<file path="src/rtl/ro_freq_counter.sv">
// rtl/ro_freq_counter.sv - gated rising-edge counter for a ring oscillator, with a valid/ready result
// Define RO_FREQ_MINMAX_EN to add min_count/max_count tracking of completed measurements.
module ro_freq_counter #(
  parameter int CNT_W         = 16,
  parameter int GATE_W        = 16,
  parameter int SETTLE_CYCLES = 4
) (
  input  logic              clk,
  input  logic              rst,
  input  logic              start,
  input  logic [GATE_W-1:0] gate_len,
  input  logic              ro_in,
  output logic              ro_en,
  output logic              busy,
  output logic [CNT_W-1:0]  result,
  output logic              result_valid,
  input  logic              result_ready,
`ifdef RO_FREQ_MINMAX_EN
  input  logic              minmax_clr,
  output logic [CNT_W-1:0]  min_count,
  output logic [CNT_W-1:0]  max_count,
`endif
  output logic              overflow
);

  localparam int SET_W = $clog2(SETTLE_CYCLES + 1);
  localparam logic [SET_W-1:0] SETTLE_LAST = SET_W'(SETTLE_CYCLES - 1);

  typedef enum logic [1:0] {IDLE, ARM, COUNT, DONE} state_t;

  state_t            state;
  logic              s1, s2, s3;
  logic              rise;
  logic [GATE_W-1:0] gate_q;
  logic [GATE_W-1:0] win_cnt;
  logic [SET_W-1:0]  settle_cnt;
  logic [CNT_W-1:0]  edge_cnt;
  logic [CNT_W-1:0]  cnt_next;
  logic              sat_hit;
  logic              win_last;

  // Increment is computed combinationally so the final window cycle's edge lands in result.
  always_comb begin
    rise     = s2 & ~s3;
    sat_hit  = rise & (&edge_cnt);
    cnt_next = edge_cnt;
    if (rise && !(&edge_cnt))
      cnt_next = edge_cnt + CNT_W'(1);
    win_last = (win_cnt == gate_q - GATE_W'(1));
  end

  always_ff @(posedge clk) begin
    if (rst) begin
      state        <= IDLE;
      s1           <= 1'b0;
      s2           <= 1'b0;
      s3           <= 1'b0;
      gate_q       <= '0;
      win_cnt      <= '0;
      settle_cnt   <= '0;
      edge_cnt     <= '0;
      ro_en        <= 1'b0;
      busy         <= 1'b0;
      result       <= '0;
      result_valid <= 1'b0;
      overflow     <= 1'b0;
`ifdef RO_FREQ_MINMAX_EN
      min_count    <= '1;
      max_count    <= '0;
`endif
    end else begin
      s1 <= ro_in;
      s2 <= s1;
      s3 <= s2;
      case (state)
        IDLE: begin
          if (start) begin
            gate_q <= gate_len;
            busy   <= 1'b1;
            if (gate_len == '0) begin
              result       <= '0;
              overflow     <= 1'b0;
              result_valid <= 1'b1;
              state        <= DONE;
            end else begin
              edge_cnt   <= '0;
              overflow   <= 1'b0;
              settle_cnt <= '0;
              win_cnt    <= '0;
              ro_en      <= 1'b1;
              state      <= ARM;
            end
          end
        end
        ARM: begin
          if (settle_cnt == SETTLE_LAST)
            state <= COUNT;
          else
            settle_cnt <= settle_cnt + SET_W'(1);
        end
        COUNT: begin
          edge_cnt <= cnt_next;
          if (sat_hit)
            overflow <= 1'b1;
          if (win_last) begin
            result       <= cnt_next;
            result_valid <= 1'b1;
            ro_en        <= 1'b0;
            state        <= DONE;
`ifdef RO_FREQ_MINMAX_EN
            if (cnt_next < min_count)
              min_count <= cnt_next;
            if (cnt_next > max_count)
              max_count <= cnt_next;
`endif
          end else begin
            win_cnt <= win_cnt + GATE_W'(1);
          end
        end
        DONE: begin
          if (result_ready) begin
            result_valid <= 1'b0;
            busy         <= 1'b0;
            state        <= IDLE;
          end
        end
        default: state <= IDLE;
      endcase
`ifdef RO_FREQ_MINMAX_EN
      if (minmax_clr) begin
        min_count <= '1;
        max_count <= '0;
      end
`endif
    end
  end

endmodule
</file>
<file path="config.mk">
export PLATFORM = asap7
export DESIGN_NAME = ro_freq_counter
export DESIGN_NICKNAME = d
export VERILOG_FILES = /design/src/rtl/ro_freq_counter.sv
export SDC_FILE = /design/constraint.sdc
export NUM_CORES = 1
export LEC_CHECK = 0
export BUFFER_PORTS_ARGS = -buffer_cell BUFx2_ASAP7_75t_R
export CORE_MARGIN = 1
export CORE_UTILIZATION = 44
export CORNER = BC
export DETAILED_ROUTE_END_ITERATION = 10
export PLACE_DENSITY = 0.71
export SLEW_MARGIN = 40
export SYNTH_ARGS = -nofsm -noshare
export SYNTH_HDL_FRONTEND = slang
export SYNTH_SLANG_ARGS = --single-unit
</file>
<file path="constraint.sdc">
# times in ps, capacitances in fF
create_clock -name clk -period 354 [get_ports clk]
set_input_delay 17.7 -clock clk [delete_from_list [all_inputs] [get_ports clk]]
set_output_delay 17.7 -clock clk [all_outputs]
set_load 2 [all_outputs]
</file>
==> results.toml, run 1 <==
[clock_network]
clockBufferDepth = 2
tritoncts.num_buffers = 9
insertion_delay_ps = 49
htreeDepth = 3
cts_tree = "done"
clock-sinks = 76
post-cts-setup-buffer-count = 0
cts_resized = 0
clk_pin_slew_ps = 20
cts_root_buf = "BUFx4"

[yosys]
avgSynthCellArea_um2 = 0.1243
syn_nets = 525
synth_area_um2 = 62.67
ys_ff_latch = 76
yosys_warnings = 1
postSynthCellCount = 504
seq_area_frac_synth_pct = 35.37
synth.distinct_cells = 32

[timing]
setup_violations = 0
fin_skew_ps = 3.924
timing.setup.tns_ps = 0
max_freq_mhz = 3163
hold_viol = 0
rsz0062_at_grt = "no"
finalCritPeriodShare_pct = 89.32
slew_headroom_pct = 65.93
worstMarginPinSlew_ps = 109.0
fin_crit_ps = 316.2
slew_violations = 0

[final_layout]
layout.nets = 578
drive_gt1_share_pct = 34.88
regArea_um2 = 22.16
final_cells = 648
final_util_pct = 51.01
final_common_cell = "DFFHQNx1"
syn2layout_area_growth_pct = 12.28
multiInputGateArea_um2 = 35.84
final.fill_count = 683
insertedDiodeCount = 0
final_cell_mix = "76 x DFFHQNx1, 69 x BUFx2, 55 x INVx1"

[pwr]
cellLeakagePower_nw = 44.01
clockPowerShare_pct = 34.8
p_per_area_nw_per_um2 = 11110
swShare_pct = 27.58
ir_drop_v = 0.003426
p_seq_share_pct = 46.1
combPwrFrac_pct = 19.1
p_sw_w = 0.0002155
p_int_w = 0.0005660

[critical_path]
critPathRequiredTime_ps = 390
crit_path_start = "gate_q[1]"
crit_path_end = "result[9]"
worst-path-max-fanout = 16
cp.arrival_ps = 353
reg2reg_to = "result[9]"
worst-r2r-cell-count = 9
r2r_setup_slack_ps = 38
crit_path_end_kind = "flop"
worstSetupStartpointType = "flop"
critPathKind = "reg2reg"
r2r-start = "gate_q[1]"

[min_path]
hp-class = "in2reg"

[drt]
drcViolationCount = 0
wl_per_cell_um = 1.855
drtPass1Iterations = 4
vias = 4614
initialDrtViolationCount = 143
via_per_inst = 7.120
drt-total-wl_um = 1202
postRouteAntennaNets = 0

[global_route]
grt_usage_pct = 7.866
grt_pass1_wl_um = 1998
globalRoute.totalOverflow = 0
grt_max_degree = 40
first_global_vias = 4237

[placed_design]
io_buffer_count = 40
dp_hpwl_um = 866.3
dp.cells = 605
gp_congestion = 0.5681

[outcome]
status = "completed"

[die]
dieArea_um2 = 194.1
die_h_um = 13.93
pin_count = 41
initial_core_util_pct = 45.43
placementRows = 43
die_w_um = 13.93
core_um2 = 137.9

[run]
max-cap-violations = 0
[routing by layer]
| metal | track usage (%) | wire [um] | vias up |
|---|---|---|---|
| M7 | 0 | 0 | - |
| M6 | 0 | 0 | 0 |
| M5 | 2.354 | 28 | 0 |
| M4 | 2.606 | 99 | 31 |
| M3 | 14.76 | 578 | 254 |
| M2 | 18.70 | 495 | 2458 |
| M1 | - | - | 1871 |
[worst max-delay path: stages, from the launching register on]
cell      delay (ps)
DFFHQNx1          53
AND3x1            46
AND4x1            32
XNOR2x2           26
OR5x1             34
AOI211x1          13
BUFx3             19
AND3x1            21
AOI21x1           32
OAI21x1           21
[sequential cells by signal, summed over array words and instances (netlist names)]
register	cells
busy	1
gate_q	16
overflow	1
s3	1
ro_en	1
settle_cnt	3
state	2
s1	1
s2	1
result	16
result_valid	1
edge_cnt	16
win_cnt	16
[worst min path at each step]
| stage | start | to | slack [ps] | cells past startpoint |
|---|---|---|---|---|
| 4_1_cts | gate_len[9] | gate_q[9] | 0.05 | 3 |
| 5_1_grt | gate_len[1] | gate_q[1] | -0.1 | 3 |
| 6_report | start | busy | 1 | 4 |
| 3_3_place_gp | ro_in | s1 | 32 | 2 |
| 2_1_floorplan | ro_in | s1 | 20 | 1 |
| 3_5_place_dp | ro_in | s1 | 32 | 2 |
[cell type report]
cell class	count	share of cell area (%)
inverters	55	3.419
clock inverters	3	0.3937
clock buffers	13	2.756
well taps	86	3.564
repair buffers	71	7.439
multi-input cells	344	50.93
flip-flops and latches	76	31.50
[per-stage QoR]
| step | setup slack (ps) | area, um2 | hold slack (ps) | power, W |
|---|---|---|---|---|
| global route | 24.12 | 70.36 | -0.1133 | 0.0008012 |
| finish | 37.80 | 70.36 | 1.355 | 0.0007815 |
| CTS | 38.13 | 69.78 | 0.05005 | 0.0007823 |
| global placement | 41.30 | 66.18 | 31.82 | 0.0005133 |
| detailed placement | 36.08 | 66.18 | 31.93 | 0.0005145 |
| floorplan | 52.38 | 62.66 | 19.85 | 0.0005006 |
[Yosys cell counts]
master    instances  area, um2
AOI221x1          1     0.2041
OAI21x1          16      1.866
OR4x1            13      1.327
AND4x1           14      1.429
AO22x1            3     0.3937
AND3x1           20      1.750
BUFx3             5     0.4374
OA21x2           20      2.041
AND2x2           16      1.400
OR2x2            20      1.750
NOR3x1            1     0.1604
NAND2x1          33      2.887
AOI211x1          4     0.6998
AND5x1            7     0.8165
BUFx2            23      1.677
AOI21x1          11      1.283
AO21x2            2     0.2041
AO21x1           30      2.624
NOR2x1           35      3.062
OR5x1             6     0.6998
XOR2x2            6     0.9623
BUFx6f            1     0.1458
OAI22x1           1     0.1458
OR3x1            25      2.187
NAND3x1           1     0.1604
DFFHQNx1         76      22.16
OA211x2          26      3.033
XNOR2x2          18      2.887
AND4x2            1     0.1166
INVx1            55      2.406
AO221x1           4     0.5832
AO32x1           10      1.166
[timing repair]
item	in CTS	in global routing
endpoints found under the hold margin	16	8
hold buffers	19	8
setup endpoints to repair	0	0
[power groups by stage]
| stage | clock network [W] | logic, W | registers (W) |
|---|---|---|---|
| 5_1_grt | 0.000284 | 0.000156 | 0.000361 |
| 6_report | 0.000272 | 0.000149 | 0.000360 |
| 3_3_place_gp | 0 | 0.000141 | 0.000372 |
| 2_1_floorplan | 0 | 0.000134 | 0.000366 |
| 4_1_cts | 0.000275 | 0.000147 | 0.000360 |
| 3_5_place_dp | 0 | 0.000142 | 0.000372 |
[cells by family (layout without fill, tap and decap cells)]
group           after synthesis  in the layout  share of synthesized area (%)
buf+inv                      84            142                          7.445
simple gates                192            192                          28.32
flops                        76             76                          35.37
xor+xnor                     24             24                          6.142
compound gates              128            128                          22.73
No activity file was read; power rests on OpenSTA's default activity.
==> run 2, diff against run 1 <==
==> constraint.sdc (replaced) <==
# times in ps, capacitances in fF
create_clock -name clk -period 354 [get_ports clk]
set_input_delay 35.4 -clock clk [delete_from_list [all_inputs] [get_ports clk]]
set_output_delay 35.4 -clock clk [all_outputs]
set_load 2 [all_outputs]
==> run 2 against run 1 <==
- combinational power down 4%
- cell count fell by 4.0%
- critical endpoint unchanged
- flip-flop and latch count unchanged
- critical path depth is the same
==> results.toml, run 2 (synthesized netlist as in run 1, its figures left out) <==
[drt]
via_per_inst = 7.228
initialDrtViolationCount = 131
drtPass1Iterations = 4
route.m4.wl_um = 93
m3WireLength_um = 555
drt-total-wl_um = 1176
drcViolationCount = 0
wl_m2_um = 497
postRouteAntennaNets = 0
wl_per_cell_um = 1.891
vias = 4496

[die]
die_w_um = 13.93
die_h_um = 13.93
core_um2 = 137.9
placementRows = 43
dieArea_um2 = 194.1
initial_core_util_pct = 45.43
pin_count = 41

[global_route]
grt_pass1_wl_um = 1969
globalRoute.totalOverflow = 0
grt_usage_pct = 7.754
grt_max_degree = 40
first_global_vias = 4159

[critical_path]
worstSetupStartpointType = "flop"
critPathRequiredTime_ps = 390
worst-path-max-fanout = 16
cp.arrival_ps = 352
critPathKind = "reg2reg"
crit_path_end_kind = "flop"

[timing]
hold_viol = 0
rsz0062_at_grt = "no"
slew_headroom_pct = 66.06
setup_violations = 0
worstMarginPinSlew_ps = 108.6
timing.setup.tns_ps = 0
max_freq_mhz = 3170
fin_crit_ps = 315.5
finalCritPeriodShare_pct = 89.12
fin_skew_ps = 3.889
slew_violations = 0

[pwr]
p_int_w = 0.0005612
cellLeakagePower_nw = 42.87
p_per_area_nw_per_um2 = 11320
p_sw_w = 0.0002137
ir_drop_v = 0.003378
clockPowerShare_pct = 35.1
swShare_pct = 27.57
p_seq_share_pct = 46.5
p_total_w = 0.0007749
combPwrFrac_pct = 18.4

[final_layout]
layout.nets = 552
multiInputGateArea_um2 = 35.84
regArea_um2 = 22.16
insertedDiodeCount = 0
drive_gt1_share_pct = 31.72
final_common_cell = "DFFHQNx1"
syn2layout_area_growth_pct = 9.260
final_cell_mix = "76 x DFFHQNx1, 55 x INVx1, 43 x BUFx2"
final.fill_count = 700

[placed_design]
io_buffer_count = 40
gp_congestion = 0.5681
dp_hpwl_um = 866.3

[clock_network]
cts_tree = "done"
tritoncts.num_buffers = 9
insertion_delay_ps = 49
cts_root_buf = "BUFx4"
clk_pin_slew_ps = 20
post-cts-setup-buffer-count = 0
clockBufferDepth = 2
cts_resized = 0
hold_buffers = 1
htreeDepth = 3
clock-sinks = 76

[outcome]
status = "completed"

[run]
max-cap-violations = 0

[min_path]
hp-class = "in2reg"
==> run 2: changes by cell type in the layout (fill, tap and decap cells not counted) <==
| cell | change |
|---|---|
| BUFx2 | -26 |
==> run 2: stage by stage <==
stage	hold WS (ps)	util, %	setup WS (ps)	instance area, um2	instances
6_report	6.583	49.64	38.53	68.47	622
4_1_cts	5.572	49.64	38.13	68.47	622
3_3_place_gp	33.56	47.98	41.30	66.18	605
2_1_floorplan	32.84	-	52.38	62.66	504
3_5_place_dp	33.40	47.98	36.08	66.18	605
5_1_grt	3.950	49.64	24.29	68.47	622
==> run 2: worst max-delay path, stage by stage, from the launching register on <==
cell,delay (ps)
DFFHQNx1,53
AND3x1,46
AND4x1,32
XNOR2x2,26
OR5x1,34
AOI211x1,13
BUFx3,19
AND3x1,20
AOI21x1,31
OAI21x1,21
==> run 2: layout make-up <==
| type | count | share of cell area, % |
|---|---|---|
| clock buffer | 13 | 2.832 |
| clock inverter | 3 | 0.4046 |
| inverter | 55 | 3.514 |
| multi-input combinational | 344 | 52.34 |
| sequential | 76 | 32.37 |
| tap | 86 | 3.663 |
| timing repair buffer | 45 | 4.876 |
==> run 2: final timing paths <==
kind | slack, ps | startpoint | end | depth (start not counted)
worst max-delay path | 39 | gate_q[1] | result[9] | 9
worst min-delay path | 7 | result_ready | busy | 3
worst max register to register | 39 | gate_q[1] | result[9] | 9
worst min register to register | 33 | s1 | s2 | 1
==> run 2: layer usage <==
metal	GRT usage [%]	part of all wire, %	vias up
M2	18.72	42	2427
M4	2.585	7.9	32
M7	0	0	-
M6	0	0	0
M5	2.269	2.5	0
M1	-	-	1819
M3	14.33	47	218
==> run 2: power by group through the flow <==
| stage | Clock, W | Combinational [W] | Sequential, W |
|---|---|---|---|
| 5_1_grt | 0.000283 | 0.000150 | 0.000361 |
| 4_1_cts | 0.000275 | 0.000143 | 0.000360 |
| 3_3_place_gp | 0 | 0.000141 | 0.000372 |
| 3_5_place_dp | 0 | 0.000142 | 0.000372 |
| 6_report | 0.000272 | 0.000143 | 0.000360 |
| 2_1_floorplan | 0 | 0.000134 | 0.000366 |
==> run 3, diff against run 2 <==
- CORE_ASPECT_RATIO: not set -> 1.5
==> run 3 against run 2 <==
- via count decreased by 1.6%
- maximum frequency increased by 0.38%
- critical path depth unchanged
- core utilization increased by 0.64 points
- clock-buffer cell count grew 3
- non-clock buffer count up 3
- global-route usage is essentially flat
- sequential power is essentially flat
- sequential share of layout area decreased by 0.50 points
- first-iteration DRC count is 1.5% higher
- setup slack improved by 1.2 ps
- largest power group unchanged
==> results.toml, run 3 (synthesized netlist as in run 1, its figures left out) <==
[clock_network]
cts_tree = "done"
clk_pin_slew_ps = 18
clock-sinks = 76
cts_root_buf = "BUFx4"
clockBufferDepth = 2
insertion_delay_ps = 48
cts_resized = 0
tritoncts.num_buffers = 9
htreeDepth = 3

[critical_path]
cp_common_cell = "AND4x1"
cp_slowest_stage_delay_ps = 48
critPathKind = "reg2reg"
worstSetupStartpointType = "flop"
r2r_setup_slack_ps = 40
slowest_stage = "DFFHQNx1"
cp_num_buf_inv = 1
critPathRequiredTime_ps = 395
crit_path_end_kind = "flop"
cp.arrival_ps = 355
crit_chain = "AND3x1 > AND4x1 > XNOR2x2 > OR5x1 > AOI211x1 > AO32x1 > BUFx3 > AND4x1 > AO21x1"
worst-path-max-fanout = 11
path_delay_family = "simple AND/OR/NAND/NOR gates"

[global_route]
first_global_vias = 4317
grt_max_degree = 40
globalRoute.totalOverflow = 0
grt_pass1_wl_um = 1985
grt_usage_pct = 7.797

[timing]
setup_violations = 0
timing.setup.tns_ps = 0
slew_headroom_pct = 65.79
rsz0062_at_grt = "no"
max_freq_mhz = 3182
finalCritPeriodShare_pct = 88.78
hold_viol = 0
fin_crit_ps = 314.3
fin_skew_ps = 2.923
worstMarginPinSlew_ps = 109.5
slew_violations = 0

[outcome]
status = "completed"

[drt]
drt-total-wl_um = 1235
vias = 4425
postRouteAntennaNets = 0
initialDrtViolationCount = 133
drcViolationCount = 0
drtPass1Iterations = 4
wl_per_cell_um = 1.915
via_per_inst = 6.860

[final_layout]
insertedDiodeCount = 0
final_cell_mix = "76 x DFFHQNx1, 55 x INVx1, 42 x BUFx2"
multiInputGateArea_um2 = 35.84
layout.nets = 555
syn2layout_area_growth_pct = 10.98
final_common_cell = "DFFHQNx1"
drive_gt1_share_pct = 32.10
final.fill_count = 731
regArea_um2 = 22.16
final_util_pct = 50.28

[pwr]
ir_drop_v = 0.003834
cellLeakagePower_nw = 43.43
p_per_area_nw_per_um2 = 11540

[die]
die_w_um = 11.74
pin_count = 41
dieArea_um2 = 195.1
initial_core_util_pct = 45.30
core_um2 = 138.3
die_h_um = 16.62
placementRows = 53

[placed_design]
io_buffer_count = 40
dp_hpwl_um = 916
gp_congestion = 0.5380

[run]
max-cap-violations = 0

[min_path]
hp-class = "in2reg"
-- run 3: path summary, 6_finish.rpt --
kind               startpoint   endpoint  cells past startpoint
setup / recovery    gate_q[0]  result[5]                      9
hold / removal    gate_len[1]  gate_q[1]                      2
setup reg to reg    gate_q[0]  result[5]                      9
hold reg to reg            s1         s2                      1
-- run 3: per-stage QoR --
step	total power (W)	worst slack, ps	hold slack, ps	instance area (um2)	instances
floorplan	0.0005006	52.38	32.84	62.66	504
global placement	0.0005167	42.44	32.88	67.02	628
detailed placement	0.0005179	38.73	33.30	67.02	628
CTS	0.0008039	41.45	6.643	69.55	645
global route	0.0008198	30.31	4.745	69.55	645
finish	0.0008026	39.71	7.377	69.55	645
-- run 3: layout make-up --
class | count | area share (%)
Clock buffer | 16 | 3.522
Inverter | 55 | 3.459
Multi-Input combinational cell | 344 | 51.53
Sequential cell | 76 | 31.87
Tap cell | 106 | 4.444
Timing Repair Buffer | 48 | 5.178
-- run 3: what timing repair did --
| action | in CTS | in global routing |
|---|---|---|
| hold buffers | 1 | 0 |
| hold endpoints to repair | 1 | 0 |
| setup buffers | 0 | 0 |
-- run 3: worst register-to-register path, stage by stage, from the launching register on --
cell and delay, ps:
DFFHQNx1 48, AND3x1 46, AND4x1 33, XNOR2x2 27
OR5x1 33, AOI211x1 20, AO32x1 37, BUFx3 26
AND4x1 24, AO21x1 12
-- run 3: power breakdown --
group / switching (W) / leakage, nW / internal [W] / total (W)
clock network: 0.000117 / 2.13 / 0.000178 / 0.000295
logic: 0.0000746 / 28.9 / 0.0000741 / 0.000149
registers: 0.0000183 / 12.4 / 0.000340 / 0.000359
-- run 3: routing by layer --
metal	vias up	wire (um)	track usage, %
M7	-	0	0
M4	39	73	1.951
M3	166	695	18.17
M1	1825	-	-
M6	0	0	0
M2	2395	429	14.76
M5	0	37	2.527
